[config.mk]
export PLATFORM = asap7
export DESIGN_NAME = fsmserial_tx
export DESIGN_NICKNAME = d
export VERILOG_FILES = /design/src/rtl/fsmserial_tx.sv
export SDC_FILE = /design/constraint.sdc
export NUM_CORES = 1
export LEC_CHECK = 0
export ABC_AREA = 0
export BUFFER_PORTS_ARGS = -buffer_cell BUFx2_ASAP7_75t_R
export CAP_MARGIN = 20
export CORE_ASPECT_RATIO = 0.8
export CORE_MARGIN = 3
export CORE_UTILIZATION = 55
export CORNER = TC
export DETAILED_ROUTE_END_ITERATION = 6
export PLACE_DENSITY = 0.81
export SLEW_MARGIN = 10
export SYNTH_ARGS = -nofsm -noshare
export SYNTH_HDL_FRONTEND = slang
export SYNTH_SLANG_ARGS = --single-unit
[constraint.sdc]
# times in ps, capacitances in fF
create_clock -name clk -period 650 [get_ports clk]
set_input_delay 32.5 -clock clk [delete_from_list [all_inputs] [get_ports clk]]
set_output_delay 32.5 -clock clk [all_outputs]
set_load 1 [all_outputs]
[src/rtl/fsmserial_tx.sv]
// Serial frame transmitter: idle-high line, start bit, DATA_W data bits LSB first,
// then STOP_BITS stop bits. Defining FSMSERIAL_TX_PARITY_EN adds an odd-parity bit before the stop bits.
module fsmserial_tx #(
  parameter int DATA_W    = 8,
  parameter int STOP_BITS = 1
) (
  input  logic              clk,
  input  logic              reset_n,
  input  logic [DATA_W-1:0] data,
  input  logic              valid,
  output logic              ready,
  output logic              out,
  output logic              busy,
  output logic              done
);

  localparam int BCW = $clog2(DATA_W) + 1;
  localparam int SCW = $clog2(STOP_BITS) + 1;

  localparam logic [BCW-1:0] BIT_LAST  = BCW'(DATA_W - 1);
  localparam logic [SCW-1:0] STOP_LAST = SCW'(STOP_BITS - 1);

  localparam logic [2:0] IDLE   = 3'd0;
  localparam logic [2:0] START  = 3'd1;
  localparam logic [2:0] DATA   = 3'd2;
`ifdef FSMSERIAL_TX_PARITY_EN
  localparam logic [2:0] PARITY = 3'd3;
`endif
  localparam logic [2:0] STOP   = 3'd4;

  logic [2:0]        state;
  logic [DATA_W-1:0] shift_reg;
  logic [BCW-1:0]    bit_cnt;
  logic [SCW-1:0]    stop_cnt;
  logic              out_r;
  logic              last_stop;
  logic              accept;
`ifdef FSMSERIAL_TX_PARITY_EN
  logic              par_r;
`endif

  assign last_stop = (state == STOP) && (stop_cnt == STOP_LAST);
  assign ready     = (state == IDLE) || last_stop;
  assign accept    = valid && ready;
  assign busy      = (state != IDLE);
  assign done      = last_stop;
  assign out       = out_r;

  // out_r is loaded with the value for the state being entered, so the line
  // lags the handshake by exactly one cycle.
  always_ff @(posedge clk or negedge reset_n) begin
    if (!reset_n) begin
      state     <= IDLE;
      shift_reg <= '0;
      bit_cnt   <= '0;
      stop_cnt  <= '0;
      out_r     <= 1'b1;
`ifdef FSMSERIAL_TX_PARITY_EN
      par_r     <= 1'b0;
`endif
    end else if (accept) begin
      // Accept is only possible in IDLE or the last stop cycle; both start a frame.
      state     <= START;
      shift_reg <= data;
      out_r     <= 1'b0;
`ifdef FSMSERIAL_TX_PARITY_EN
      par_r     <= ~^data;
`endif
    end else begin
      case (state)
        IDLE: begin
          out_r <= 1'b1;
        end
        START: begin
          state     <= DATA;
          out_r     <= shift_reg[0];
          shift_reg <= shift_reg >> 1;
          bit_cnt   <= '0;
        end
        DATA: begin
          if (bit_cnt == BIT_LAST) begin
`ifdef FSMSERIAL_TX_PARITY_EN
            state    <= PARITY;
            out_r    <= par_r;
`else
            state    <= STOP;
            out_r    <= 1'b1;
            stop_cnt <= '0;
`endif
          end else begin
            out_r     <= shift_reg[0];
            shift_reg <= shift_reg >> 1;
            bit_cnt   <= bit_cnt + 1'b1;
          end
        end
`ifdef FSMSERIAL_TX_PARITY_EN
        PARITY: begin
          state    <= STOP;
          out_r    <= 1'b1;
          stop_cnt <= '0;
        end
`endif
        STOP: begin
          out_r <= 1'b1;
          if (last_stop) state <= IDLE;
          else           stop_cnt <= stop_cnt + 1'b1;
        end
        default: begin
          state <= IDLE;
          out_r <= 1'b1;
        end
      endcase
    end
  end

endmodule

After elaboration in Yosys (flattened, before gate mapping):

Cells that the tools add are included.

* register bits: 17
* logic and storage cells: 47

* add/subtract/negate cells: 2
* eq/ne operators: 11
* mux-type cells: 15
* bitwise gates (word level): 2
* reductions and logical operators: 12

Operator list (number)
* $mux W8: 2
* $pmux W8 S2: 1
* $pmux W3 S4: 1
* $mux W3: 3
* $ne A3 B3 Y1 const B: 3
* $ne A2 B2 Y1 const B: 4
* $pmux W4 S2: 1
* $reduce_and A3 Y1: 2
* $reduce_bool A3 Y1: 2
* $add A4 B1 Y4 const B: 1
* $eq A4 B3 Y1 const B: 1
* $mux W1: 4
* $mux W4: 1
* $pmux W1 S2: 2
* $reduce_and A4 Y1: 1
* $reduce_bool A2 Y1: 2
* $eq A3 B1 Y1 const B: 1
* $eq A3 B2 Y1 const B: 1
* $eq A3 B3 Y1 const B: 1
* $logic_not A3 Y1: 1
* $logic_and A1 B1 Y1: 2
* $not A1 Y1: 2
* $reduce_and A2 Y1: 1
* $add A1 B1 Y1 const B: 1
* $logic_or A1 B1 Y1: 1

Depth between registers and ports, before layout:

Gate-level depths: netlist of run 1.

* word-level depth: 6
* depth in mapped cells: 7

Worst setup path before layout of run 1:

No wires, ideal clock.

* path type: register to register
* from: register bit_cnt[0]
* to: register shift_reg[0]
* arrival time: 233.6 ps
* required time: 630.4 ps
* slack: 396.8 ps
* stages on the path, launching flop included: 8
* buffers on the path: 3
* cells stage by stage: DFFASRHQNx1 > BUFx6f > OR3x1 > OR2x2 > BUFx6f > AOI21x1 > BUFx6f > OA211x2

* longest elaborated chain between the ends: 3

Ends and longest elaborated chain
* start, declared: line 33 `logic [BCW-1:0] bit_cnt;`
* start signal, assigned: line 93 `bit_cnt <= bit_cnt + 1'b1;`
* $eq A4 B3 Y1: line 81 `if (bit_cnt == BIT_LAST) begin`
* $ne A3 B3 Y1 (no line)
* $reduce_and A2 Y1 (no line)
* end signal, assigned: line 64 `shift_reg <= data;`
* end signal, assigned: line 77 `shift_reg <= shift_reg >> 1;`
* end signal, assigned: line 92 `shift_reg <= shift_reg >> 1;`
* end, declared: line 32 `logic [DATA_W-1:0] shift_reg;`

Every way passes these cells.
A chain may end at the register's enable or synchronous reset.

Final worst setup path of run 1:

* from: register bit_cnt[0]
* to: register bit_cnt[2]

* longest elaborated chain between the ends: 3

Ends and longest elaborated chain (line)
* $add A4 B1 Y4 / $eq A4 B3 Y1 (equally long branches): 93, 81
* $mux W4 / $ne A2 B2 Y1 (equally long branches)
* $pmux W4 S2 / $reduce_and A3 Y1 (equally long branches)

Several ways; a longest one is shown, not always the timed one. The select of a mux whose other input is x is not followed.

==> key figures, run 1 <==
Clock network
  • CTS root buffer: BUFx2
  • CTS sink cnt: 17
  • CTS Buffer Depth: 2
  • Clock-pin slew on the worst setup and hold paths: 31 ps
  • Htree depth: 1
  • Worst skew pair latency: 44 ps
  • Cts bufs inserted: 3
  • CTS tree: built

Power
  • Clock Power Share: 10.6%
  • Sw Share: 37.3%
  • Leakage: 10.1 nW
  • Power density over the cells: 8820 mW/mm²
  • Cell Int Power: 0.0000928 W
  • Combinational power share: 52.1%
  • Total power: 0.000148 W
  • Switching power: 0.0000553 W
  • Max VDD drop: 0.00400 V
  • Seq pwr share: 37.3%

Final layout
  • Commonest non-fill, non-tap cell in the layout: BUFx2
  • Share of layout cells above drive strength 1: 40.0%
  • Layout Nets: 137
  • Area grow syn2layout: 14.5%
  • # diodes: 0
  • Most frequent cells in the layout: BUFx2, DFFASRHQNx1, TIEHIx1
  • Final std cells w/o fill: 157
  • Fillcell total: 154
  • Number of flip-flops in the largest register: 8

Synth
  • Syn. warnings: 1
  • Mapped Cells: 98
  • Mapped cell area: 14.7 µm²
  • Yosys reg bits: 17
  • Sequential fraction of the synthesis area: 44.0%
  • Synth Area per Inst: 0.150 µm²
  • Synth unique cells: 24

Timing
  • Slew Limit Headroom: 63.8%
  • RSZ-0062 raised after global routing: no
  • Skew final: 4.45 ps
  • Final setup margin: 366 ps
  • Worst-margin pin slew: 116 ps
  • Slew Viols, Final: 0
  • Tmin final: 284 ps
  • Final Setup Violations: 0
  • Setup TNS: 0 ps
  • Worst hold slack: 5.72 ps
  • Fin. Hold Viols: 0
  • Final worst-path cycle share: 43.7%
  • Maximum clock rate: 3520 MHz

Hold path
  • Hold Crit Class: in -> async

Drt
  • Antenna-violating nets left: 0
  • WL/cell: 1.61 µm
  • DR iter-0 viols: 10
  • Routed wl M3: 105 µm
  • Drt via density: 5.83
  • Wire length on M2: 105 µm
  • Wire length on M4: 22 µm
  • Pre-antenna DRT Iters: 2
  • Post-route DRC: 0
  • Via count: 915
  • Final WL: 252 µm

Critical path
  • Setup crit start kind: register
  • Required @ worst endpoint: 679 ps
  • Critical path arrival: 312 ps
  • CP max stage delay: 87 ps
  • Critical Path, Cell by Cell: OR3x1 > OR2x2 > AOI21x1 > OA31x2
  • Critical Path Sink Type: register
  • Worst Path Buf+Inv: 0
  • CP Class: reg -> reg
  • Max Fanout on Critical Path: 13
  • CP delay by family, top: compound AO/OA/AOI/OAI gates
  • Critical-path top delay cell: DFFASRHQNx1

Floorplanning
  • Placeable Area: 24.7 µm²
  • Top-level I/O count: 15
  • DIE WIDTH: 11.8 µm
  • Number of core rows: 16
  • Die height: 10.6 µm
  • Initial Util: 59.3%
  • Die footprint: 125 µm²

Place
  • # placed instances: 152
  • Post-DP HPWL: 198 µm
  • PortBufs: 14
  • Gpl congestion: 0.456
  • Worst slack, placed: 368 ps

Global route
  • Grt total ovfl: 0
  • First-pass GRT wire length: 393 µm
  • Total track usage: 2.48%
  • Number of global-route vias before repair: 807
  • Largest net degree at the start of global routing: 18

Status
  • Status: completed

Run
  • Max-cap check violation count: 0
final cells by class:
class                   count  area [µm²]  share of cell area [%]
tie cells                  17       0.744                    4.43
clock buffers               4       0.292                    1.74
inverters                  17       0.773                    4.60
multi-input cells          55        6.50                    38.7
flip-flops and latches     17        6.44                    38.4
well taps                  32       0.933                    5.56
repair buffers             15        1.09                    6.52
what timing repair did:
action                                 in CTS  in global routing
gates resized for setup                     0                  0
endpoints found under the hold margin      16                  0
hold buffers                                1                  0
setup buffers                               0                  0
synthesized netlist by cell type:
| cell type | instances | area share [%] |
|---|---|---|
| INVx3 | 1 | 0.50 |
| OR2x2 | 8 | 4.8 |
| NAND2x1 | 3 | 1.8 |
| AO22x2 | 1 | 1.0 |
| XOR2x2 | 1 | 1.1 |
| BUFx2 | 3 | 1.5 |
| AND4x1 | 1 | 0.70 |
| AO211x2 | 7 | 11 |
| OA31x2 | 1 | 1.5 |
| AO32x1 | 2 | 1.6 |
| AND3x1 | 3 | 1.8 |
| AO21x1 | 8 | 4.8 |
| AOI21x1 | 1 | 0.80 |
| NOR2x1 | 5 | 3.0 |
| OAI21x1 | 1 | 0.80 |
| OA21x2 | 3 | 2.1 |
| AND2x2 | 1 | 0.60 |
| TIEHIx1 | 1 | 0.30 |
| BUFx6f | 4 | 4.0 |
| INVx1 | 16 | 4.8 |
| BUFx3 | 1 | 0.60 |
| OR3x1 | 1 | 0.60 |
| DFFASRHQNx1 | 17 | 44 |
| OA211x2 | 8 | 6.4 |
worst paths after layout:
check                            from           end  slack [ps]  cells after the start
max                        bit_cnt[0]    bit_cnt[2]         366                      4
min                           reset_n  shift_reg[3]           6                      2
max reg2reg                bit_cnt[0]    bit_cnt[2]         366                      4
min reg2reg                  stop_cnt      stop_cnt          69                      1
max in group asynchronous     reset_n           out         599                      2
min in group clk              data[7]  shift_reg[7]           8                      2
cells by family (layout without fill, tap and decap cells):
family	after synthesis	after routing	synth area share, %
AOI/OAI and AO/OA	32	32	30.0
other	1	17	0.299
buffers and inverters	25	36	11.3
and+or+nand+nor	22	22	13.2
DFF	17	17	44.0
xor gates and xnor gates	1	1	1.09
per-stage QoR:
| step | utilization, % | instance area (µm²) |
|---|---|---|
| 6_report | 67.9 | 16.8 |
| 5_1_grt | 67.9 | 16.8 |
| 4_1_cts | 67.9 | 16.8 |
| 3_5_place_dp | 66.4 | 16.4 |
| 3_3_place_gp | 66.4 | 16.4 |
| 2_1_floorplan | - | 15.4 |
worst register-to-register path, stage delays in order (launching register included):
cell         delay [ps]
DFFASRHQNx1          87
OR3x1                45
OR2x2                42
AOI21x1              49
OA31x2               47
power by group through the flow:
stage	registers (W)	logic, W	clock network, W
final	0.0000552	0.0000771	0.0000157
after global routing	0.0000560	0.0000811	0.0000168
after CTS	0.0000553	0.0000778	0.0000158
after detailed placement	0.0000562	0.0000773	0
after global placement	0.0000558	0.0000766	0
after floorplan	0.0000536	0.0000784	0
routing by layer:
layer  track usage, %  up-vias  share of wire [%]
M1                  -      363                  -
M2               5.53      493                 42
M3               4.08       48                 42
M4               1.32       11                8.7
M5               1.35        0                7.1
M6                  0        0                  0
M7                  0        -                  0
No activity file was read; power rests on OpenSTA's default activity.
==> run 2, diff against run 1 <==
Clock period 650 ps to 280 ps, I/O delays scaled along.
==> run 2 against run 1 <==
Global-route usage increased by 0.21 points. Via count increased by 9.2%. Register-to-register slack got worse by 340 ps.
==> key figures, run 2 (synthesis gave the netlist of run 1 again) <==
Status
  • Status: completed

Clock network
  • CTS Buffer Depth: 2 (unchanged)
  • Clock-pin slew on the worst setup and hold paths: 29 ps (-2 ps)
  • Cts bufs inserted: 3 (unchanged)
  • CTS tree: built
  • Htree depth: 1 (unchanged)
  • Worst skew pair latency: 44 ps (about the same)
  • CTS sink cnt: 17 (unchanged)
  • CTS root buffer: BUFx2
  • Post-cts resize count: 0 (unchanged)

Run
  • Max-cap check violation count: 0 (unchanged)

Global route
  • Grt total ovfl: 0 (unchanged)
  • Number of global-route vias before repair: 954 (+18%)
  • First-pass GRT wire length: 434 µm (+10%)
  • Total track usage: 2.69% (+0.21 points)
  • Largest net degree at the start of global routing: 18 (unchanged)

Floorplanning
  • Top-level I/O count: 15 (unchanged)
  • Number of core rows: 16 (unchanged)
  • Placeable Area: 24.7 µm² (unchanged)
  • Die height: 10.6 µm (unchanged)
  • Die footprint: 125 µm² (unchanged)
  • DIE WIDTH: 11.8 µm (unchanged)
  • Initial Util: 59.3% (unchanged)

Drt
  • Via count: 999 (+9.2%)
  • Post-route DRC: 0 (unchanged)
  • DR iter-0 viols: 6 (-4)
  • Highest Signal Layer: M5
  • Wire length on M4: 28 µm (+27%)
  • WL/cell: 1.56 µm (-2.6%)
  • Drt via density: 5.98 (+2.6%)
  • Routed wl M3: 114 µm (+8.6%)
  • Pre-antenna DRT Iters: 4 (+2)
  • Wire length on M2: 99 µm (-5.7%)
  • Antenna-violating nets left: 0 (unchanged)
  • Final WL: 261 µm (+3.6%)

Timing
  • RSZ-0062 raised after global routing: no
  • Skew final: 3.39 ps (-1.06 ps)
  • Slew Viols, Final: 0 (unchanged)
  • Slew Limit Headroom: 73.2% (+9.5 points)
  • Final worst-path cycle share: 91.5% (+48 points)
  • Worst-margin pin slew: 85.6 ps (-30.3 ps)
  • Tmin final: 256 ps (-27.6 ps)
  • Fin. Hold Viols: 0 (unchanged)
  • Final Setup Violations: 0 (unchanged)
  • Maximum clock rate: 3900 MHz (+11%)
  • Setup TNS: 0 ps (unchanged)

Critical path
  • Required @ worst endpoint: 307 ps (-372 ps)
  • Critical Path Sink Type: register
  • Setup crit start kind: register
  • CP Class: reg -> reg
  • Critical path arrival: 283 ps (-29 ps)
  • R2r worst-path depth: 4 (unchanged)
  • Max Fanout on Critical Path: 10 (-3)

Final layout
  • Final Core Density: 71.2% (+3.4 points)
  • Area grow syn2layout: 20.2%
  • Post-route cell area: 17.6 µm² (+5.0%)
  • Number of flip-flops in the largest register: 8 (unchanged)
  • Share of layout cells above drive strength 1: 44.4% (+4.4 points)
  • Layout Nets: 147 (+7.3%)
  • # diodes: 0 (unchanged)
  • Final std cells w/o fill: 167 (+6.4%)
  • Most frequent cells in the layout: BUFx2, DFFASRHQNx1, TIEHIx1
  • Fillcell total: 134 (-13%)
  • Commonest non-fill, non-tap cell in the layout: BUFx2

Place
  • Dpl cell area: 17.0 µm² (+3.7%)
  • PortBufs: 14 (unchanged)
  • Gpl congestion: 0.458 (+0.42%)
  • Post-DP HPWL: 217 µm (+9.7%)
  • # placed instances: 159 (+4.6%)

Power
  • Power density over the cells: 20600 mW/mm² (+130%)
  • Max VDD drop: 0.0121 V (+200%)
  • Leakage: 11.2 nW (+11%)

Hold path
  • Hold Crit Class: in -> async
## run 2: changes by cell type in the layout (fill, tap and decap cells not counted)
cell / before / now
BUFx3: 0 / 7
BUFx2: 19 / 22
## run 2: what timing repair did
| item | 4_1_cts | 5_1_grt |
|---|---|---|
| hold endpoints to repair | 18 | 1 |
| setup buffers | 0 | 0 |
| hold buffers | 3 | 1 |
## run 2: power breakdown
part / switching (W) / internal (W) / total, W
Sequential: 0.0000156 / 0.000107 / 0.000122
Clock: 0.0000215 / 0.0000146 / 0.0000361
Combinational: 0.0000955 / 0.000109 / 0.000205
## run 2: final cells by class
cell class | instances | area [µm²] | share of cell area [%]
Tie cell | 17 | 0.744 | 4.22
Sequential cell | 17 | 6.44 | 36.6
Multi-Input combinational cell | 55 | 6.50 | 36.9
Timing Repair Buffer | 25 | 1.92 | 10.9
Inverter | 17 | 0.773 | 4.39
Clock buffer | 4 | 0.292 | 1.66
Tap cell | 32 | 0.933 | 5.30
## run 2: final timing paths
| kind | startpoint | endpoint | slack, ps |
|---|---|---|---|
| max | state[0] | shift_reg[0] | 24 |
| min | reset_n | stop_cnt | 3 |
| max reg2reg | state[0] | shift_reg[0] | 24 |
| min reg2reg | stop_cnt | stop_cnt | 69 |
| max in group asynchronous | reset_n | out | 230 |
| min in group clk | data[7] | shift_reg[7] | 7 |
## run 2: routing by layer
| metal | vias to the layer above | track usage [%] |
|---|---|---|
| M1 | 383 | - |
| M2 | 547 | 5.97 |
| M3 | 58 | 4.57 |
| M4 | 11 | 1.25 |
| M5 | 0 | 1.44 |
| M6 | 0 | 0 |
| M7 | - | 0 |
## run 2: stage by stage
| step | setup WS [ps] | total power, W | hold slack (ps) |
|---|---|---|---|
| after floorplan | 26.8 | 0.000306 | -12.7 |
| after global placement | 31.4 | 0.000325 | 25.7 |
| after detailed placement | 27.2 | 0.000329 | 25.6 |
| after CTS | 24.8 | 0.000364 | 2.55 |
| after global routing | 21.5 | 0.000378 | 3.82 |
| final | 23.8 | 0.000363 | 2.68 |
## run 2: worst max-delay path, stage by stage, from the launching register on
cell	delay [ps]
DFFASRHQNx1	79
OA211x2	53
NAND2x1	43
OR2x2	35
OA211x2	27
